<file path="src/rtl/mips_pkg.sv">
// Shared MIPS decode constants: opcodes, ID/EX control-word layout and ALU op encodings.
package mips_pkg;

    localparam logic [5:0] OP_RTYPE = 6'h00;
    localparam logic [5:0] OP_LW    = 6'h23;
    localparam logic [5:0] OP_SW    = 6'h2B;
    localparam logic [5:0] OP_ADDI  = 6'h08;
    localparam logic [5:0] OP_BEQ   = 6'h04;
    localparam logic [5:0] OP_BNE   = 6'h05;
    localparam logic [5:0] OP_J     = 6'h02;

    localparam int CTRL_REG_WRITE  = 0;
    localparam int CTRL_MEM_READ   = 1;
    localparam int CTRL_MEM_WRITE  = 2;
    localparam int CTRL_MEM_TO_REG = 3;
    localparam int CTRL_ALU_SRC    = 4;
    localparam int CTRL_ALU_OP_LO  = 5;
    localparam int CTRL_W          = 7;

    localparam logic [1:0] ALU_ADD   = 2'b00;
    localparam logic [1:0] ALU_SUB   = 2'b01;
    localparam logic [1:0] ALU_FUNCT = 2'b10;

    // Field order matches the CTRL_* bit indices above (MSB first).
    typedef struct packed {
        logic [1:0] alu_op;
        logic       alu_src;
        logic       mem_to_reg;
        logic       mem_write;
        logic       mem_read;
        logic       reg_write;
    } ctrl_t;

    function automatic logic [31:0] sext16(input logic [15:0] v);
        return {{16{v[15]}}, v};
    endfunction

endpackage

</file>
<file path="src/rtl/id_regfile.sv">
// 32x32 register file: synchronous write, combinational reads with same-cycle write bypass; $0 reads 0.
module id_regfile (
    input  logic        clk,
    input  logic        rst_n,
    input  logic        wb_en,
    input  logic [4:0]  wb_addr,
    input  logic [31:0] wb_data,
    input  logic [4:0]  ra_addr,
    input  logic [4:0]  rb_addr,
    output logic [31:0] ra_data,
    output logic [31:0] rb_data
);

    logic [31:0] regs [32];
    logic        wb_live;

    assign wb_live = wb_en && (wb_addr != 5'd0);

    always_ff @(posedge clk) begin
        if (!rst_n) begin
            for (int i = 0; i < 32; i++) begin
                regs[i] <= '0;
            end
        end else if (wb_live) begin
            regs[wb_addr] <= wb_data;
        end
    end

    // A write landing this edge is visible to the instruction decoding now.
    always_comb begin
        ra_data = '0;
        rb_data = '0;
        if (ra_addr != 5'd0) begin
            ra_data = (wb_live && wb_addr == ra_addr) ? wb_data : regs[ra_addr];
        end
        if (rb_addr != 5'd0) begin
            rb_data = (wb_live && wb_addr == rb_addr) ? wb_data : regs[rb_addr];
        end
    end

endmodule

</file>
<file path="src/rtl/decode_stage.sv">
// MIPS ID stage: decode, register read, load-use/branch hazard stall, early branch resolve, ID/EX register.
module decode_stage
    import mips_pkg::*;
(
    input  logic        clk,
    input  logic        rst_n,
    input  logic [63:0] if_id,
    input  logic        wb_en,
    input  logic [4:0]  wb_addr,
    input  logic [31:0] wb_data,
    input  logic        exmem_reg_write,
    input  logic        exmem_mem_read,
    input  logic [4:0]  exmem_dst,
    input  logic [31:0] exmem_alu_result,
    output logic        stall,
    output logic        branch_sel,
    output logic [31:0] branch_target,
    output logic [6:0]  idex_ctrl,
    output logic [31:0] idex_pc4,
    output logic [31:0] idex_rs_data,
    output logic [31:0] idex_rt_data,
    output logic [31:0] idex_imm,
    output logic [4:0]  idex_rs,
    output logic [4:0]  idex_rt,
    output logic [4:0]  idex_dst
);

    logic [31:0] pc4;
    logic [31:0] instr;
    logic [5:0]  opcode;
    logic [4:0]  rs;
    logic [4:0]  rt;
    logic [4:0]  rd;
    logic [31:0] imm_ext;

    assign pc4     = if_id[63:32];
    assign instr   = if_id[31:0];
    assign opcode  = instr[31:26];
    assign rs      = instr[25:21];
    assign rt      = instr[20:16];
    assign rd      = instr[15:11];
    assign imm_ext = sext16(instr[15:0]);

    ctrl_t      ctrl_d;
    logic [4:0] dst_d;
    logic       uses_rt;
    logic       is_branch;
    logic       is_jump;

    always_comb begin
        ctrl_d    = '0;
        dst_d     = '0;
        uses_rt   = 1'b0;
        is_branch = 1'b0;
        is_jump   = 1'b0;
        case (opcode)
            OP_RTYPE: begin
                ctrl_d.reg_write = 1'b1;
                ctrl_d.alu_op    = ALU_FUNCT;
                dst_d            = rd;
                uses_rt          = 1'b1;
            end
            OP_LW: begin
                ctrl_d.reg_write  = 1'b1;
                ctrl_d.mem_read   = 1'b1;
                ctrl_d.mem_to_reg = 1'b1;
                ctrl_d.alu_src    = 1'b1;
                ctrl_d.alu_op     = ALU_ADD;
                dst_d             = rt;
            end
            OP_SW: begin
                ctrl_d.mem_write = 1'b1;
                ctrl_d.alu_src   = 1'b1;
                ctrl_d.alu_op    = ALU_ADD;
                uses_rt          = 1'b1;
            end
            OP_ADDI: begin
                ctrl_d.reg_write = 1'b1;
                ctrl_d.alu_src   = 1'b1;
                ctrl_d.alu_op    = ALU_ADD;
                dst_d            = rt;
            end
            OP_BEQ, OP_BNE: begin
                is_branch = 1'b1;
                uses_rt   = 1'b1;
            end
            OP_J: is_jump = 1'b1;
            default: ;
        endcase
        // Writes to $0 are discarded here so later hazard checks never match it.
        if (dst_d == 5'd0) begin
            ctrl_d.reg_write = 1'b0;
        end
    end

    logic [31:0] rs_data;
    logic [31:0] rt_data;

    id_regfile u_regfile (
        .clk     (clk),
        .rst_n   (rst_n),
        .wb_en   (wb_en),
        .wb_addr (wb_addr),
        .wb_data (wb_data),
        .ra_addr (rs),
        .rb_addr (rt),
        .ra_data (rs_data),
        .rb_data (rt_data)
    );

    logic load_use;
    logic br_hazard;
    logic hazard;
    logic fwd_ok;
    logic [31:0] cmp_a;
    logic [31:0] cmp_b;
    logic taken;

    assign load_use = idex_ctrl[CTRL_MEM_READ] && (idex_dst != 5'd0) &&
                      ((idex_dst == rs) || (uses_rt && idex_dst == rt));

    // Branches compare in ID, so a result still in EX, or a load in MEM, is not yet available.
    assign br_hazard = is_branch &&
        ((idex_ctrl[CTRL_REG_WRITE] && (idex_dst != 5'd0) &&
          ((idex_dst == rs) || (idex_dst == rt))) ||
         (exmem_mem_read && (exmem_dst != 5'd0) &&
          ((exmem_dst == rs) || (exmem_dst == rt))));

    assign hazard = load_use || br_hazard;

    assign fwd_ok = exmem_reg_write && (exmem_dst != 5'd0);
    assign cmp_a  = (fwd_ok && exmem_dst == rs) ? exmem_alu_result : rs_data;
    assign cmp_b  = (fwd_ok && exmem_dst == rt) ? exmem_alu_result : rt_data;

    assign taken = ((opcode == OP_BEQ) && (cmp_a == cmp_b)) ||
                   ((opcode == OP_BNE) && (cmp_a != cmp_b)) ||
                   is_jump;

    assign stall         = rst_n && hazard;
    assign branch_sel    = rst_n && !hazard && taken;
    assign branch_target = is_jump ? {pc4[31:28], instr[25:0], 2'b00}
                                   : pc4 + {imm_ext[29:0], 2'b00};

    // A stall loads a bubble; the stalled instruction is re-decoded from the held IF/ID.
    always_ff @(posedge clk) begin
        if (!rst_n || hazard) begin
            idex_ctrl    <= '0;
            idex_pc4     <= '0;
            idex_rs_data <= '0;
            idex_rt_data <= '0;
            idex_imm     <= '0;
            idex_rs      <= '0;
            idex_rt      <= '0;
            idex_dst     <= '0;
        end else begin
            idex_ctrl    <= ctrl_d;
            idex_pc4     <= pc4;
            idex_rs_data <= rs_data;
            idex_rt_data <= rt_data;
            idex_imm     <= imm_ext;
            idex_rs      <= rs;
            idex_rt      <= rt;
            idex_dst     <= dst_d;
        end
    end

endmodule

</file>
<file path="config.mk">
export PLATFORM = ihp-sg13g2
export DESIGN_NAME = decode_stage
export DESIGN_NICKNAME = d
export VERILOG_FILES = /design/src/rtl/mips_pkg.sv /design/src/rtl/id_regfile.sv /design/src/rtl/decode_stage.sv
export SDC_FILE = /design/constraint.sdc
export NUM_CORES = 2
export LEC_CHECK = 0
export ABC_CLOCK_PERIOD_IN_PS = 3500
export BUFFER_PORTS_ARGS = -buffer_cell sg13g2_buf_2
export CORE_UTILIZATION = 53
export DETAILED_ROUTE_END_ITERATION = 7
export PLACE_DENSITY = 0.83
export SLEW_MARGIN = 30
export SYNTH_ARGS = -nofsm -noshare
export SYNTH_HDL_FRONTEND = slang
export SYNTH_SLANG_ARGS = --single-unit
</file>
<file path="constraint.sdc">
create_clock -name clk -period 3.5 [get_ports clk]
set_input_delay 0.525 -clock clk [delete_from_list [all_inputs] [get_ports clk]]
set_output_delay 0.525 -clock clk [all_outputs]
set_load 0.03 [all_outputs]
</file>
==> run_summary.xml <==
<?xml version="1.0" encoding="UTF-8"?>
<metrics>
  <group name="cts">
    <metric name="clkLatencyLatePin" unit="ns">0.43</metric>
    <metric name="cts_root_buffer" unit="">sg13g2_buf_16</metric>
    <metric name="h-tree-depth" unit="">5</metric>
    <metric name="max-clock-path-buffers" unit="">4</metric>
    <metric name="tritoncts" unit="">built</metric>
    <metric name="total_number_of_clock_tree_sinks" unit="">1124</metric>
    <metric name="cts-hold-fix-buffers" unit="">0</metric>
    <metric name="cts.clk_slew.worst_paths" unit="ns">0.02</metric>
    <metric name="numCtsBuffers" unit="">190</metric>
  </group>
  <group name="floorplanning">
    <metric name="die_w" unit="um">517</metric>
    <metric name="die_height" unit="um">517</metric>
    <metric name="pin_count" unit="">327</metric>
    <metric name="coreArea" unit="um2">231000</metric>
    <metric name="fp-row-count" unit="">127</metric>
    <metric name="start_util" unit="">0.533</metric>
    <metric name="tap_cells" unit="">0</metric>
    <metric name="fp.dieArea" unit="um2">267000</metric>
  </group>
  <group name="timing">
    <metric name="timing.final.crit_period" unit="ns">3.85</metric>
    <metric name="final_hold_viol_count" unit="">0</metric>
    <metric name="slew_headroom" unit="">0.548</metric>
    <metric name="post-route-worst-setup-slack" unit="ns">-0.353</metric>
    <metric name="final.setup_skew" unit="ns">0.0175</metric>
    <metric name="timing_max_transition_violations_final" unit="">0</metric>
    <metric name="worst_pin_slew" unit="ns">1.13</metric>
    <metric name="achievable_freq" unit="MHz">260</metric>
    <metric name="grt_setup_unrepaired" unit="">true</metric>
    <metric name="totalNegativeSetupSlack" unit="ns">-0.353</metric>
    <metric name="period_share" unit="">1.10</metric>
    <metric name="fanout_violations" unit="">1</metric>
    <metric name="setup_viol" unit="">1</metric>
  </group>
  <group name="synth">
    <metric name="synthXorXnorAreaFrac" unit="">0.0105</metric>
    <metric name="synthesis.instances" unit="">7396</metric>
    <metric name="yosysSeqAreaShare" unit="">0.447</metric>
    <metric name="muxShareOfSynthArea" unit="">0.143</metric>
    <metric name="synth_ff_type" unit="">sg13g2_dfrbpq_1</metric>
    <metric name="yosys_register_bits" unit="">1124</metric>
    <metric name="synthSimpleGateAreaFrac" unit="">0.197</metric>
    <metric name="ys.warnings.count" unit="">1</metric>
    <metric name="avgSynthCellArea" unit="um2">16.7</metric>
    <metric name="combinational_family_with_the_most_area_after_synthesis" unit="">simple AND/OR/NAND/NOR gates</metric>
    <metric name="post_synth_num_cell_types" unit="">41</metric>
    <metric name="compound_gate_fraction_of_synth_area" unit="">0.124</metric>
    <metric name="synth.cell_area" unit="um2">123000</metric>
  </group>
  <group name="drt">
    <metric name="drtPass1Iterations" unit="">5</metric>
    <metric name="antenna_left" unit="">0</metric>
    <metric name="route.vias.total" unit="">70400</metric>
    <metric name="wirelength_metal2" unit="um">156000</metric>
    <metric name="detailroute.wirelength.metal3" unit="um">178000</metric>
    <metric name="drc_errors" unit="">0</metric>
    <metric name="post_drt_wl_per_cell" unit="um">41.7</metric>
    <metric name="highest-signal-layer" unit="">Metal5</metric>
    <metric name="drt_first_iter_violations" unit="">8559</metric>
    <metric name="wl_metal4" unit="um">62400</metric>
    <metric name="totalWireLength" unit="um">406000</metric>
    <metric name="routed_via_density" unit="">7.23</metric>
  </group>
  <group name="power">
    <metric name="pwr_dens" unit="nW/um2">222</metric>
    <metric name="power_frac_clock" unit="">0.380</metric>
    <metric name="p_seq_frac" unit="">0.526</metric>
    <metric name="leakagePower" unit="uW">6.18</metric>
    <metric name="finalPower" unit="uW">33600</metric>
    <metric name="internal_power" unit="uW">27400</metric>
    <metric name="share_comb_of_total_power" unit="">0.095</metric>
    <metric name="net-switching-power" unit="uW">6230</metric>
    <metric name="vdd_drop_max" unit="mV">5.97</metric>
    <metric name="power.share.switching" unit="">0.185</metric>
  </group>
  <group name="cells_and_area">
    <metric name="post_route_cells_drive_above_1_share" unit="">0.116</metric>
    <metric name="finish.net_count" unit="">9859</metric>
    <metric name="total_of_fill_cells_in_the_finished_design" unit="">10200</metric>
    <metric name="multi_input_area" unit="um2">58600</metric>
    <metric name="sequential_cell_area" unit="um2">55100</metric>
    <metric name="areaGrowthSynthToFinish" unit="%">22.7</metric>
  </group>
  <group name="run_status">
    <metric name="status" unit="">complete, but fails checks</metric>
    <metric name="violations" unit="">fanout limit, setup timing</metric>
  </group>
  <group name="grt">
    <metric name="grt_first_pass_wirelength" unit="um">565000</metric>
    <metric name="groute.usage.overall" unit="">0.189</metric>
    <metric name="number_of_global_route_vias_before_repair" unit="">64500</metric>
    <metric name="globalRouteOverflowTotal" unit="">0</metric>
    <metric name="antenna_violations_before_repair" unit="">0</metric>
    <metric name="maximum_number_of_pins_on_one_net_before_global_route_repair" unit="">17</metric>
  </group>
  <group name="critical_path">
    <metric name="critical_path_peak_fanout" unit="">7</metric>
    <metric name="crit_type" unit="">input port to primary output</metric>
    <metric name="worst-endpoint-required" unit="ns">2.97</metric>
    <metric name="critical_path.startpoint_type" unit="">input port</metric>
    <metric name="endpoint_type_of_the_worst_setup_path" unit="">primary output</metric>
    <metric name="worstPathArrival" unit="ns">3.33</metric>
  </group>
  <group name="flow_run">
    <metric name="max_cap_viol_count" unit="">0</metric>
  </group>
  <group name="place">
    <metric name="port-buffer-count" unit="">325</metric>
    <metric name="dp_hpwl" unit="um">310000</metric>
    <metric name="gp_congestion" unit="">0.620</metric>
  </group>
  <group name="min_path">
    <metric name="worstHoldPathType" unit="">input port to register</metric>
  </group>
</metrics>
-- cells in the final DEF (no fill, tap or decap), types with 36 or more instances in the layout --
cell / Yosys / final
sg13g2_inv_1: 83 / 83
sg13g2_o21ai_1: 1121 / 1121
sg13g2_mux2_1: 274 / 274
sg13g2_buf_4: 92 / 104
sg13g2_a22oi_1: 124 / 124
sg13g2_and2_1: 120 / 119
sg13g2_nand3_1: 233 / 233
sg13g2_buf_8: 110 / 187
sg13g2_nor3_1: 61 / 60
sg13g2_buf_16: 1 / 229
sg13g2_a21oi_1: 117 / 114
sg13g2_dfrbpq_1: 1124 / 1124
sg13g2_nand2_1: 1957 / 1954
sg13g2_a221oi_1: 138 / 138
sg13g2_nand4_1: 74 / 74
sg13g2_xnor2_1: 54 / 54
sg13g2_tiehi: 1 / 1124
sg13g2_mux4_1: 332 / 332
sg13g2_buf_1: 579 / 1018
sg13g2_buf_2: 108 / 560
sg13g2_a21o_1: 49 / 48
sg13g2_nor2_1: 270 / 267
sg13g2_nand2b_1: 96 / 95
sg13g2_nor4_1: 42 / 36
-- power by group through the flow --
stage / clock network, uW / registers (uW) / logic, uW
final: 12800 / 17700 / 3190
after global placement: 0 / 17800 / 2920
after floorplan: 0 / 17800 / 1780
after CTS: 12600 / 17700 / 3040
after detailed placement: 0 / 17800 / 2960
after global routing: 13100 / 17700 / 3290
-- metal layers --
metal   track usage  up-vias
Metal5       0.0106        -
Metal4       0.0447      561
Metal3        0.301     7068
Metal2        0.410    32300
Metal1            -    30400
-- logic make-up after synthesis --
family,count (synthesis)
xor+xnor,89
compound gates,1557
buf+inv,979
mux,606
simple gates,3039
other cells,2
flops,1124
-- area by class of cell --
| class | instances | share of cell area |
|---|---|---|
| inverter | 89 | 0.00328 |
| multi-input combinational | 5291 | 0.388 |
| antenna | 3 | 0.000108 |
| sequential | 1124 | 0.364 |
| clock buffer | 203 | 0.0609 |
| clock inverter | 1 | 0.0000720 |
| timing repair buffer | 1895 | 0.129 |
| tie | 1125 | 0.0540 |
-- through the flow --
step / worst slack (ns) / instances / utilization / hold slack (ns) / instance area [um2]
after CTS: -0.239 / 9718 / 0.653 / 0.153 / 151000
after global placement: -0.557 / 9485 / 0.610 / 0.284 / 141000
final: -0.353 / 9731 / 0.654 / 0.261 / 151000
after detailed placement: -0.579 / 9487 / 0.610 / 0.294 / 141000
after global routing: -0.411 / 9728 / 0.654 / 0.158 / 151000
after floorplan: 0.529 / 8519 / - / 0.274 / 131000
-- final timing paths --
path / startpoint / slack, ns / endpoint / cells past startpoint
hold / removal: if_id[33] / 0.26 / idex_pc4[1]$_SDFF_PP0_ / 2
setup reg to reg: idex_dst[1]$_SDFF_PP0_ / 1.31 / idex_rs[3]$_SDFF_PP0_ / 12
setup / recovery: if_id[22] / -0.35 / branch_sel / 20
hold reg to reg: u_regfile.regs[3][6]$_SDFFCE_PN0P_ / 0.30 / u_regfile.regs[3][6]$_SDFFCE_PN0P_ / 2
-- sequential cells by signal (all words and copies together) (netlist names) --
signal          flops
idex_ctrl           5
idex_dst            5
idex_imm           16
idex_pc4           32
idex_rs             5
idex_rs_data       32
idex_rt             5
idex_rt_data       32
u_regfile.regs    992
-- timing repair --
| item | CTS | global route |
|---|---|---|
| endpoints found under the setup margin | 1 | 10 |
| pin swaps | 17 | 18 |
| setup buffers | 28 | 11 |
| gates resized for setup | 65 | 12 |
-- worst max-delay path: stages --
cell	delay (ns)
sg13g2_buf_2	0.16
sg13g2_xor2_1	0.15
sg13g2_nor4_2	0.20
sg13g2_buf_4	0.18
sg13g2_buf_1	0.12
sg13g2_nand2_2	0.10
sg13g2_buf_4	0.14
sg13g2_nand4_1	0.05
sg13g2_nand3_1	0.21
sg13g2_buf_4	0.17
sg13g2_mux2_1	0.16
sg13g2_nor3_2	0.05
sg13g2_buf_2	0.08
sg13g2_a22oi_1	0.09
sg13g2_a21o_1	0.15
sg13g2_nand4_1	0.20
sg13g2_buf_2	0.14
sg13g2_o21ai_1	0.10
sg13g2_nand3_1	0.18
sg13g2_buf_2	0.16
-- Yosys cell counts (all sizes together) (54+ instances only) --
| cell type | n | share of area |
|---|---|---|
| nand2 | 1959 | 0.12 |
| nand4 | 74 | 0.0065 |
| inv | 89 | 0.0040 |
| a21oi | 124 | 0.0094 |
| mux4 | 332 | 0.10 |
| nand2b | 97 | 0.0072 |
| nor3 | 65 | 0.0050 |
| mux2 | 274 | 0.040 |
| xnor2 | 54 | 0.0064 |
| nand3 | 233 | 0.017 |
| nor2 | 272 | 0.016 |
| a221oi | 138 | 0.016 |
| and2 | 120 | 0.0088 |
| o21ai | 1121 | 0.083 |
| dfrbpq | 1124 | 0.45 |
| buf | 890 | 0.074 |
| a22oi | 124 | 0.011 |
Note: power is estimated with default switching activity, not from simulation.
